## config.mk

```make
export PLATFORM = asap7
export DESIGN_NAME = fetch_stage
export DESIGN_NICKNAME = d
export VERILOG_FILES = /design/src/rtl/fetch_stage_pkg.sv /design/src/rtl/F_PC.sv /design/src/rtl/fetch_stage.sv
export SDC_FILE = /design/constraint.sdc
export NUM_CORES = 1
export LEC_CHECK = 0
export ABC_AREA = 1
export BUFFER_PORTS_ARGS = -buffer_cell BUFx4_ASAP7_75t_R
export CORE_ASPECT_RATIO = 0.9
export CORE_UTILIZATION = 46
export CORNER = WC
export DETAILED_ROUTE_END_ITERATION = 7
export PLACE_DENSITY = 0.82
export SYNTH_ARGS = -nofsm -noshare
export SYNTH_HDL_FRONTEND = slang
export SYNTH_SLANG_ARGS = --single-unit
```

## constraint.sdc

```tcl
# times in ps, capacitances in fF
create_clock -name clk -period 670 [get_ports clk]
set_clock_uncertainty 15 [all_clocks]
set_input_delay 100.5 -clock clk [delete_from_list [all_inputs] [get_ports clk]]
set_output_delay 100.5 -clock clk [all_outputs]
set_load 5 [all_outputs]
```

## src/rtl/fetch_stage_pkg.sv

```systemverilog
// rtl/fetch_stage_pkg.sv - shared fetch-stage constants (PC targets, IM window, exception codes)
package fetch_stage_pkg;

    localparam logic [31:0] PC_RESET   = 32'h0000_3000;
    localparam logic [31:0] PC_HANDLER = 32'h0000_4180;
    localparam logic [31:0] IM_LO      = 32'h0000_3000;
    localparam logic [31:0] IM_HI      = 32'h0000_6FFC;
    localparam logic [4:0]  EXC_NONE   = 5'd0;
    localparam logic [4:0]  EXC_AdEL   = 5'd4;

    // Instruction fetch address error: misaligned or outside the instruction memory window.
    function automatic logic fetch_addr_error(input logic [31:0] pc);
        return (pc[1:0] != 2'b00) || (pc < IM_LO) || (pc > IM_HI);
    endfunction

endpackage

```

## src/rtl/F_PC.sv

```systemverilog
// rtl/F_PC.sv - program counter register; Req redirect wins over stall
module F_PC
    import fetch_stage_pkg::*;
(
    input  logic        clk,
    input  logic        reset,
    input  logic        stall,
    input  logic        Req,
    input  logic [31:0] npc,
    output logic [31:0] pc
);

    always_ff @(posedge clk or posedge reset) begin
        if (reset) begin
            pc <= PC_RESET;
        end else if (Req) begin
            pc <= PC_HANDLER;
        end else if (!stall) begin
            pc <= npc;
        end
    end

endmodule

```

## src/rtl/fetch_stage.sv

```systemverilog
// rtl/fetch_stage.sv - instruction fetch: PC, AdEL detection and the F/D pipeline register
module fetch_stage
    import fetch_stage_pkg::*;
(
    input  logic        clk,
    input  logic        reset,
    input  logic        stall,
    input  logic        Req,
    input  logic [31:0] npc,
    input  logic        Delaycheck,
    input  logic [31:0] i_inst_rdata,
    output logic [31:0] i_inst_addr,
    output logic [31:0] F_pc,
    output logic [31:0] D_pc,
    output logic [31:0] D_instr,
    output logic [4:0]  D_excode,
    output logic        D_bd
);

    logic        f_adel;
    logic [31:0] f_instr;
    logic [4:0]  f_excode;

    F_PC u_f_pc (
        .clk   (clk),
        .reset (reset),
        .stall (stall),
        .Req   (Req),
        .npc   (npc),
        .pc    (F_pc)
    );

    assign i_inst_addr = F_pc;

    // A faulting fetch travels on as a nop carrying AdEL; the PC keeps following npc
    // until CP0 raises Req from a later stage.
    assign f_adel   = fetch_addr_error(F_pc);
    assign f_instr  = f_adel ? 32'h0 : i_inst_rdata;
    assign f_excode = f_adel ? EXC_AdEL : EXC_NONE;

    always_ff @(posedge clk or posedge reset) begin
        if (reset) begin
            D_pc     <= PC_RESET;
            D_instr  <= 32'h0;
            D_excode <= EXC_NONE;
            D_bd     <= 1'b0;
        end else if (Req) begin
            D_pc     <= PC_HANDLER;
            D_instr  <= 32'h0;
            D_excode <= EXC_NONE;
            D_bd     <= 1'b0;
        end else if (!stall) begin
            D_pc     <= F_pc;
            D_instr  <= f_instr;
            D_excode <= f_excode;
            D_bd     <= Delaycheck;
        end
    end

endmodule

```

# ---- Word level (Yosys, flattened, before mapping)
# Cells that the tools add are included.
dict set report totals {
  reg_bits 102
  input_bits 69
}
dict set report op_classes {
  n_lt_le_gt_ge 2
  n_eq_ne 1
  mux 12
  reduce_logical 3
}
# operator n
set ops {}
lappend ops {{$mux W32} 7}
lappend ops {{$gt A32 B15 Y1 const B} 1}
lappend ops {{$lt A32 B14 Y1 const B} 1}
lappend ops {{$mux W5} 2}
lappend ops {{$mux W3} 1}
lappend ops {{$logic_or A1 B1 Y1} 2}
lappend ops {{$mux W1} 2}
lappend ops {{$ne A2 B1 Y1 const B} 1}
lappend ops {{$reduce_bool A2 Y1} 1}

# ---- Longest topological paths before layout
# Gate-level depths: netlist (run 1).
dict set report logic_depth {
  depth_word 6
  mapped_depth 7
}

# ---- Cells and area by module
# A second synthesis (run 1) with hierarchy kept.
dict set report unflattened {
  cells_unflattened 528
  hier_area_um2 77.624
}
# module n_inst cells_per_inst area_each_um2
set modules_own_cells {}
lappend modules_own_cells {fetch_stage 1 354 49.149}
lappend modules_own_cells {F_PC 1 174 28.475}

# ---- Worst setup path after synthesis (run 1)
# OpenSTA, ideal clock, no wires.
dict set report synth_timing {
  path_type {register to output}
  from {register u_f_pc.pc[17]}
  to {output port i_inst_addr[17]}
  arrival_time_ps 227.7
  required_time_ps 554.5
  setup_slack_ps 326.8
  stages_incl_launch_ff 3
  cell_sequence {DFFASRHQNx1 INVx1 BUFx2}
}
# element line_no
set synth_rtl {}
lappend synth_rtl {{start: declaration} F_PC.sv:10} ;# output logic [31:0] pc
lappend synth_rtl {{start signal: assignment} F_PC.sv:19} ;# pc <= npc;
lappend synth_rtl {{end: declaration} fetch_stage.sv:12} ;# output logic [31:0] i_inst_addr,
# No word-level cell between the ends.

# ---- Worst setup path in the final report (run 1)
dict set report layout_timing {
  from {register u_f_pc.pc[16]}
  to {register D_instr[5]}
}
dict set report layout_between {
  elab_chain_cells 6
}
# element line_no
set layout_lines {}
lappend layout_lines {{$lt A32 B14 Y1} fetch_stage_pkg.sv:13} ;# return (pc[1:0] != 2'b00) || (pc < IM_LO) || (pc > IM_HI);
lappend layout_lines {{$logic_or A1 B1 Y1} fetch_stage_pkg.sv:13}
lappend layout_lines {{$logic_or A1 B1 Y1 (*)} fetch_stage_pkg.sv:13}
lappend layout_lines {{$mux W32 (*)} fetch_stage.sv:38} ;# assign f_instr = f_adel ? 32'h0 : i_inst_rdata;
lappend layout_lines {{$mux W32 (*)} fetch_stage.sv:52} ;# end else if (!stall) begin
lappend layout_lines {{$mux W32 (*)} fetch_stage.sv:47} ;# end else if (Req) begin
lappend layout_lines {{end signal: assignment} fetch_stage.sv:54} ;# D_instr <= f_instr;
lappend layout_lines {{end: declaration} fetch_stage.sv:15} ;# output logic [31:0] D_instr,
# Mark *: on every way between the ends. The rest lies on a longest branch, timed or not. The select of a mux whose other input is x is not followed.
# A chain may end at the register's enable or synchronous reset.

==> results.json, run 1 <==
{
  "status": "complete, no violations",
  "vias": 4696,
  "drcViolationCount": 0,
  "cts_tree": "built",
  "hpwl_mm": 1.144,
  "worst_pin_slew_ps": 236.1,
  "leakage_nw": 1148,
  "route.m3.wl_um": 645,
  "critPathKind": "reg -> reg",
  "crit_start": "u_f_pc.pc[16]$_DFFE_PP0P_",
  "die-area_sq_um": 197.4,
  "finalSetupTns_ps": 0,
  "via_per_inst": 5.885,
  "wire_per_inst_um": 1.807,
  "rows": 42,
  "io_pins": 203,
  "ant_nets": 0,
  "core_sq_um": 143.3,
  "grt-ovfl-total": 0,
  "holdCritPathClass": "in -> reg",
  "path_common_cell": "NOR2x1",
  "rsz0062_at_grt": "false",
  "layout-drive-gt1-share": 0.4034,
  "worst_path_max_delay_cell": "DFFASRHQNx1",
  "hold_ws_ps": 25.32,
  "cts-root-buf": "BUFx4",
  "final_nets": 779,
  "instances_no_fill": 798,
  "regToRegSetupSlack_ps": 222,
  "area_growth_pct": 36.76,
  "syn_area_per_cell_sq_um": 0.1488,
  "dp.cells": 783,
  "m4_length_um": 218,
  "drtPass1Iterations": 3,
  "synthCells": 449,
  "routed_wl_mm": 1.442,
  "htreeDepth": 3,
  "clk_pin_slew_ps": 40,
  "grt_usage": 0.09143,
  "grt_pass1_vias": 4638,
  "required_ps": 742,
  "timing.final.crit_period_ps": 447.7,
  "cp_cell_sequence": "NAND2x2 -> NOR2x1 -> NAND2x1 -> NOR2x1 -> NAND3x2 -> BUFx3 -> OAI21x1",
  "fmax_ghz": 2.233,
  "grt_max_degree": 63,
  "synth_common_cells": "INVx1 (131), DFFASRHQNx1 (98), AO22x2 (59)",
  "drtIter0Drc": 116,
  "setup_viol": 0,
  "cp-start-kind": "register",
  "critPathBufInv": 1,
  "power.density_nw_per_um2": 2428,
  "highest_layer": "M5",
  "end_kind": "register",
  "path_delay_family": "simple AND/OR/NAND/NOR gates",
  "yosys.area.top_type": "DFFASRHQNx1",
  "r2r-start": "u_f_pc.pc[16]$_DFFE_PP0P_",
  "max-slew-margin-rel": 0.2622,
  "start_util": 0.4661,
  "postSynth.asyncResetShare": 1.000,
  "cts_hold_buf": 0,
  "endpoint": "D_instr[5]$_DFFE_PP0P_",
  "syn_area_sq_um": 66.79,
  "reg2regPathDepth": 7,
  "drv_slew": 0,
  "yosys_most_used_dff": "DFFASRHQNx1",
  "crit_fanout": 18,
  "clk_latency_ps": 94,
  "numCtsBuffers": 9,
  "synth.top_cell.area_share": 0.5562,
  "r2r-end": "D_instr[5]$_DFFE_PP0P_",
  "synth.distinct_cells": 20,
  "cts.sinks": 98,
  "ys.warnings.count": 1,
  "insertedDiodeCount": 0,
  "synth_area_leaders": "DFFASRHQNx1 (56%), AO22x2 (13%), INVx1 (8.6%), OAI21x1 (5.6%), NAND2x1 (5.4%)",
  "yosysSeqAreaShare": 0.5562,
  "postCtsSetupBuffers": 0,
  "hold_viol_final": 0,
  "cts_resized": 0,
  "clk_path_buf_depth": 2,
  "die_y_um": 13.43,
  "ys_ff_latch": 98,
  "max-vdd-ir-drop_mv": 1.293,
  "io_buffers": 198,
  "drv_cap": 0,
  "place.gp.congestion": 0.5818,
  "period_share": 0.6683,
  "dieWidth_um": 14.70,
  "grt_first_pass_wirelength_mm": 2.311,
  "cp.arrival_ps": 520,
  "dpl_cell_area_sq_um": 89.87,
  "cp_num_cells": 7,
  "finalInstanceArea_sq_um": 91.34,
  "synth_most_common_cell": "INVx1",
  "max_stage_delay_ps": 113,
  "wl_m2_um": 507
}
==> power by group <==
group	switching, mW	internal, mW	total (mW)
Clock	0.0409	0.0274	0.0683
Sequential	0.00232	0.0884	0.0909
Combinational	0.0361	0.0256	0.0626
Total	0.0793	0.141	0.222
==> logic make-up after synthesis <==
| family | share of synthesized area |
|---|---|
| AOI/OAI and AO/OA | 0.2032 |
| buffers and inverters | 0.1591 |
| DFF | 0.5562 |
| other | 0.001310 |
| and+or+nand+nor | 0.08011 |
==> cells in the final DEF (no fill, tap or decap), types with 2 or more instances in the layout <==
cell           n
AO21x1        13
AO22x2        59
BUFx2          4
BUFx3          6
BUFx4        207
BUFx5          2
DFFASRHQNx1   98
INVx1        130
INVx3          2
INVx4          2
NAND2x1       41
NAND2x2        2
NOR2x1         7
NOR3x1         2
OAI21x1       32
TIEHIx1       98
TIELOx1        4
==> sequential cells by signal, indices dropped and copies added, names as in the netlist <==
name and flops:
u_f_pc.pc 32, D_instr 32, D_bd 1, D_pc 32, D_excode 1
==> layer usage <==
| layer | track usage | vias up |
|---|---|---|
| M1 | - | 1745 |
| M2 | 0.1998 | 2480 |
| M4 | 0.05259 | 105 |
| M3 | 0.1676 | 366 |
| M5 | 0.03469 | 0 |
| M6 | 0 | 0 |
| M7 | 0 | - |
==> per-stage QoR <==
step                setup WS, ps  power (mW)    util
finish                     222.3      0.2218  0.6375
global route               203.0      0.2303  0.6375
CTS                        218.6      0.2228  0.6375
detailed placement         214.8      0.1562  0.6272
global placement           223.0      0.1557  0.6272
floorplan                  250.6      0.1351       -
==> worst reg2reg max path: stages (launching register included) <==
cell and delay, ps:
DFFASRHQNx1 113, NAND2x2 29, NOR2x1 22, NAND2x1 24, NOR2x1 34, NAND3x2 83, BUFx3 90, OAI21x1 30
==> worst min path at each step <==
stage	from	to	slack, ps	cells past startpoint
3_3_place_gp	D_pc[31]$_DFFE_PP0P_	D_pc[31]$_DFFE_PP0P_	85	2
5_1_grt	i_inst_rdata[30]	D_instr[30]$_DFFE_PP0P_	16	3
3_5_place_dp	D_pc[6]$_DFFE_PP0P_	D_pc[6]$_DFFE_PP0P_	85	2
4_1_cts	i_inst_rdata[8]	D_instr[8]$_DFFE_PP0P_	21	3
6_report	i_inst_rdata[8]	D_instr[8]$_DFFE_PP0P_	25	3
2_1_floorplan	i_inst_rdata[0]	D_instr[0]$_DFFE_PP0P_	90	2
==> cell type report <==
type / instances / area (sq um)
Clock inverter: 2 / 0.1604
Tap cell: 84 / 2.449
Multi-Input combinational cell: 160 / 18.92
Fill cell: 751 / 51.95
Timing Repair Buffer: 207 / 21.04
Tie cell: 102 / 4.461
Sequential cell: 98 / 37.15
Inverter: 132 / 5.847
Clock buffer: 13 / 1.312
Note: power is estimated with default switching activity, not from simulation.
==> run 2, diff against run 1 <==
clock period = 375 ps   (was 670 ps; I/O delays follow)
==> results.json, run 2 (synthesis gave the netlist of run 1 again) <==
{
  "status": "complete, no violations",
  "insertedDiodeCount": 0,
  "grt_usage": 0.09443,
  "max-slew-margin-rel": 0.4743,
  "hold_ws_ps": 6.966,
  "wire_per_inst_um": 1.722,
  "drtPass1Iterations": 4,
  "die-area_sq_um": 197.4,
  "final_cell_mix": "BUFx4 (207), INVx1 (117), DFFASRHQNx1 (98), TIEHIx1 (98), BUFx2 (72)",
  "place.gp.congestion": 0.6210,
  "hold_depth": 4,
  "leakage_nw": 1271,
  "clk_latency_ps": 93,
  "die_y_um": 13.43,
  "cts.sinks": 98,
  "crit_fanout": 4,
  "worst_pin_slew_ps": 168.2,
  "via_per_inst": 5.734,
  "drtIter0Drc": 122,
  "vias": 5029,
  "cp_cell_sequence": "INVx2 -> BUFx4",
  "grt_max_degree": 45,
  "ant_nets": 0,
  "io_buffers": 198,
  "final_nets": 858,
  "setup_viol": 0,
  "rows": 42,
  "grt-ovfl-total": 0,
  "numCtsBuffers": 9,
  "n_fill_cell": 656,
  "hpwl_mm": 1.159,
  "period_share": 0.9768,
  "dieWidth_um": 14.70,
  "fmax_ghz": 2.730,
  "rsz0062_at_grt": "true",
  "io_pins": 203,
  "register_area_sq_um": 37.15,
  "cp-start-kind": "register",
  "reg2regPathDepth": 6,
  "cts-root-buf": "BUFx4",
  "grt_pass1_vias": 5147,
  "start_util": 0.4661,
  "grt_first_pass_wirelength_mm": 2.410,
  "max_stage_delay_ps": 118,
  "clk_path_buf_depth": 2,
  "reg.largest.list": "D_instr x32, D_pc x32, u_f_pc.pc x32",
  "drcViolationCount": 0,
  "clk_pin_slew_ps": 39,
  "holdCritPathClass": "in -> reg",
  "critPathKind": "reg -> out",
  "worst_path_max_delay_cell": "DFFASRHQNx1",
  "dpl_cell_area_sq_um": 90.64,
  "final_common_cell": "BUFx4",
  "required_ps": 304,
  "drv_cap": 0,
  "end_kind": "primary output",
  "drv_slew": 0,
  "multi_input_area_sq_um": 18.92,
  "area_growth_pct": 47.41,
  "timing.final.crit_period_ps": 366.3,
  "hold_viol_final": 0,
  "finish.utilization": 0.6871,
  "routed_wl_mm": 1.510,
  "layout-drive-gt1-share": 0.4792,
  "cts_tree": "built",
  "max-vdd-ir-drop_mv": 2.298,
  "htreeDepth": 3,
  "core_sq_um": 143.3,
  "finalInstanceArea_sq_um": 98.46,
  "cp.arrival_ps": 295,
  "power.density_nw_per_um2": 4450
}
-- run 2: final cells by class --
class / count / share of cell area
timing repair buffer: 286 / 0.2784
multi-input combinational: 160 / 0.1922
tap: 84 / 0.02488
tie: 102 / 0.04531
sequential: 98 / 0.3773
clock buffer: 15 / 0.02058
inverter: 132 / 0.06131
-- run 2: per-layer routing --
metal	wire length (um)	vias up	track usage
M2	527	2614	0.2058
M5	84	0	0.03997
M1	-	1903	-
M3	687	409	0.1797
M4	211	103	0.04244
M7	0	-	0
M6	0	0	0
-- run 2: what timing repair did --
action	4_1_cts	5_1_grt
endpoints found under the setup margin	16	33
endpoints found under the hold margin	104	0
gates resized for setup	2	13
hold buffers	64	0
pin swaps	0	1
setup buffers	6	4
-- run 2: power breakdown --
group | internal (mW) | switching [mW] | total, mW
logic | 0.0550 | 0.0685 | 0.125
clock network | 0.0792 | 0.0723 | 0.152
registers | 0.158 | 0.00396 | 0.162
-- run 2: critical path: cells and delay by family (launching register included) --
family	cells	cell delay, ps
buf+inv	2	82
flops	1	118
-- run 2: final timing paths --
path,startpoint,slack [ps],endpoint
min reg2reg,D_pc[1]$_DFFE_PP0P_,84,D_pc[1]$_DFFE_PP0P_
max reg2reg,u_f_pc.pc[13]$_DFFE_PP1P_,10,D_instr[16]$_DFFE_PP0P_
min in group asynchronous,reset,17,D_instr[12]$_DFFE_PP0P_
max,u_f_pc.pc[17]$_DFFE_PP0P_,9,i_inst_addr[17]
min,i_inst_rdata[13],7,D_instr[13]$_DFFE_PP0P_
max in group asynchronous,reset,195,D_instr[21]$_DFFE_PP0P_
-- run 2: through the flow --
stage	total power, mW	instances	TNS (ps)	worst slack (ps)
6_report	0.4382	877	0	8.705
5_1_grt	0.4532	877	-29.59	-6.959
4_1_cts	0.4389	873	0	3.041
3_5_place_dp	0.2794	788	0	26.30
3_3_place_gp	0.2785	788	0	32.13
2_1_floorplan	0.2409	549	0	45.96
==> run 3, diff against run 2 <==
CORE_UTILIZATION = 40   (was 46)
PLACE_DENSITY = 0.71   (was 0.82)
clock period = 440 ps   (was 375 ps; I/O delays follow)
==> results.json, run 3 (synthesis gave the netlist of run 1 again) <==
{
  "status": "complete, no violations",
  "finish.utilization": 0.5882,
  "grt_max_degree": 45,
  "wire_per_inst_um": 1.729,
  "max_stage_delay_ps": 113,
  "finalSetupTns_ps": 0,
  "place.gp.congestion": 0.5569,
  "die_y_um": 14.26,
  "numCtsBuffers": 9,
  "hold_ws_ps": 14.11,
  "io_pins": 203,
  "use_m4": 0.03754,
  "final_cell_mix": "BUFx4 (207), INVx1 (130), DFFASRHQNx1 (98), TIEHIx1 (98), BUFx2 (70)",
  "fmax_ghz": 2.547,
  "critPathKind": "reg -> out",
  "end_kind": "primary output",
  "clk_latency_ps": 95,
  "leakage_nw": 1224,
  "use_m3": 0.1554,
  "grt_first_pass_wirelength_mm": 2.456,
  "rows": 45,
  "via_per_inst": 5.690,
  "drv_cap": 0,
  "vias": 4950,
  "path_delay_family": "flip-flops",
  "crit_fanout": 4,
  "final_common_cell": "BUFx4",
  "core_sq_um": 164.7,
  "grt_pass1_vias": 4983,
  "drcViolationCount": 0,
  "die-area_sq_um": 222.7,
  "io_buffers": 198,
  "max-vdd-ir-drop_mv": 1.615,
  "area_growth_pct": 45.03,
  "insertedDiodeCount": 0,
  "routed_wl_mm": 1.504,
  "worst_pin_slew_ps": 171.7,
  "period_share": 0.8922,
  "register_area_sq_um": 37.15,
  "postCtsSetupBuffers": 0,
  "final_nets": 844,
  "drv_slew": 0,
  "holdCritPathClass": "in -> reg",
  "clk_path_buf_depth": 2,
  "cts-root-buf": "BUFx4",
  "ant_nets": 0,
  "instances_no_fill": 870,
  "grt_usage": 0.08433,
  "hpwl_mm": 1.150,
  "n_fill_cell": 837,
  "clk_pin_slew_ps": 41,
  "cts_resized": 0,
  "grt-ovfl-total": 0,
  "setup_viol": 0,
  "timing.final.crit_period_ps": 392.6,
  "cp_cell_sequence": "INVx1 -> BUFx4",
  "required_ps": 359,
  "m2_usage": 0.1919,
  "htreeDepth": 3,
  "worst_path_max_delay_cell": "DFFASRHQNx1",
  "reg2regPathDepth": 7,
  "hold_viol_final": 0,
  "drtPass1Iterations": 2,
  "start_util": 0.4056,
  "cts.sinks": 98,
  "dieWidth_um": 15.62,
  "reg.largest.list": "D_instr x32, D_pc x32, u_f_pc.pc x32",
  "cts_tree": "built",
  "multi_input_area_sq_um": 18.92,
  "cts_hold_buf": 64,
  "critPathBufInv": 2,
  "drtIter0Drc": 90,
  "busiest_layer": "M2",
  "cp-start-kind": "register",
  "rsz0062_at_grt": "false",
  "power.density_nw_per_um2": 3780,
  "dp.cells": 790,
  "cp.arrival_ps": 312,
  "cp_num_cells": 2,
  "max-slew-margin-rel": 0.4635,
  "layout-drive-gt1-share": 0.4538,
  "hold_depth": 4
}
==> run 3: cell types whose count changed in the layout (fill, tap and decap cells not counted), sizes merged <==
cell  change
BUF      -13
==> run 3: path summary, 6_finish.rpt <==
check / to / startpoint / slack [ps]
hold reg to reg: D_pc[0]$_DFFE_PP0P_ / D_pc[0]$_DFFE_PP0P_ / 84
min in group asynchronous: D_bd$_DFFE_PP0P_ / reset / 20
setup reg to reg: D_instr[28]$_DFFE_PP0P_ / u_f_pc.pc[16]$_DFFE_PP0P_ / 60
hold / removal: D_instr[11]$_DFFE_PP0P_ / i_inst_rdata[11] / 14
setup / recovery: F_pc[16] / u_f_pc.pc[16]$_DFFE_PP0P_ / 47
max in group asynchronous: D_instr[21]$_DFFE_PP0P_ / reset / 263
==> run 3: per-stage QoR <==
| stage | cell area (sq um) | total power, mW | setup WS, ps |
|---|---|---|---|
| after global routing | 96.87 | 0.3788 | 31.30 |
| after floorplan | 71.18 | 0.2054 | 55.14 |
| after CTS | 96.87 | 0.3691 | 42.41 |
| final | 96.87 | 0.3662 | 47.42 |
| after detailed placement | 90.28 | 0.2377 | 64.80 |
| after global placement | 90.28 | 0.2372 | 68.19 |
==> run 3: area by class of cell <==
cell class | count | share of cell area
inverters | 132 | 0.06036
flip-flops and latches | 98 | 0.3835
repair buffers | 272 | 0.2678
well taps | 90 | 0.02709
tie cells | 102 | 0.04606
clock buffers | 16 | 0.01987
multi-input cells | 160 | 0.1954
==> run 3: power by group <==
part | internal, mW | leakage (nW) | switching [mW]
registers | 0.135 | 192 | 0.00352
logic | 0.0448 | 998 | 0.0570
clock network | 0.0622 | 33.7 | 0.0628
total | 0.242 | 1220 | 0.123
==> run 3: metal layers <==
layer	part of all wire	wire, um
M4	0.12	173
M3	0.46	688
M5	0.047	70
M2	0.38	572
M6	0	0
M7	0	0
==> run 3: worst reg2reg max path, delay by kind of cell, from the launching register on <==
kind	cells	stage delay (ps)
buffers and inverters	1	63
and+or+nand+nor	5	149
AOI/OAI and AO/OA	1	34
DFF	1	113
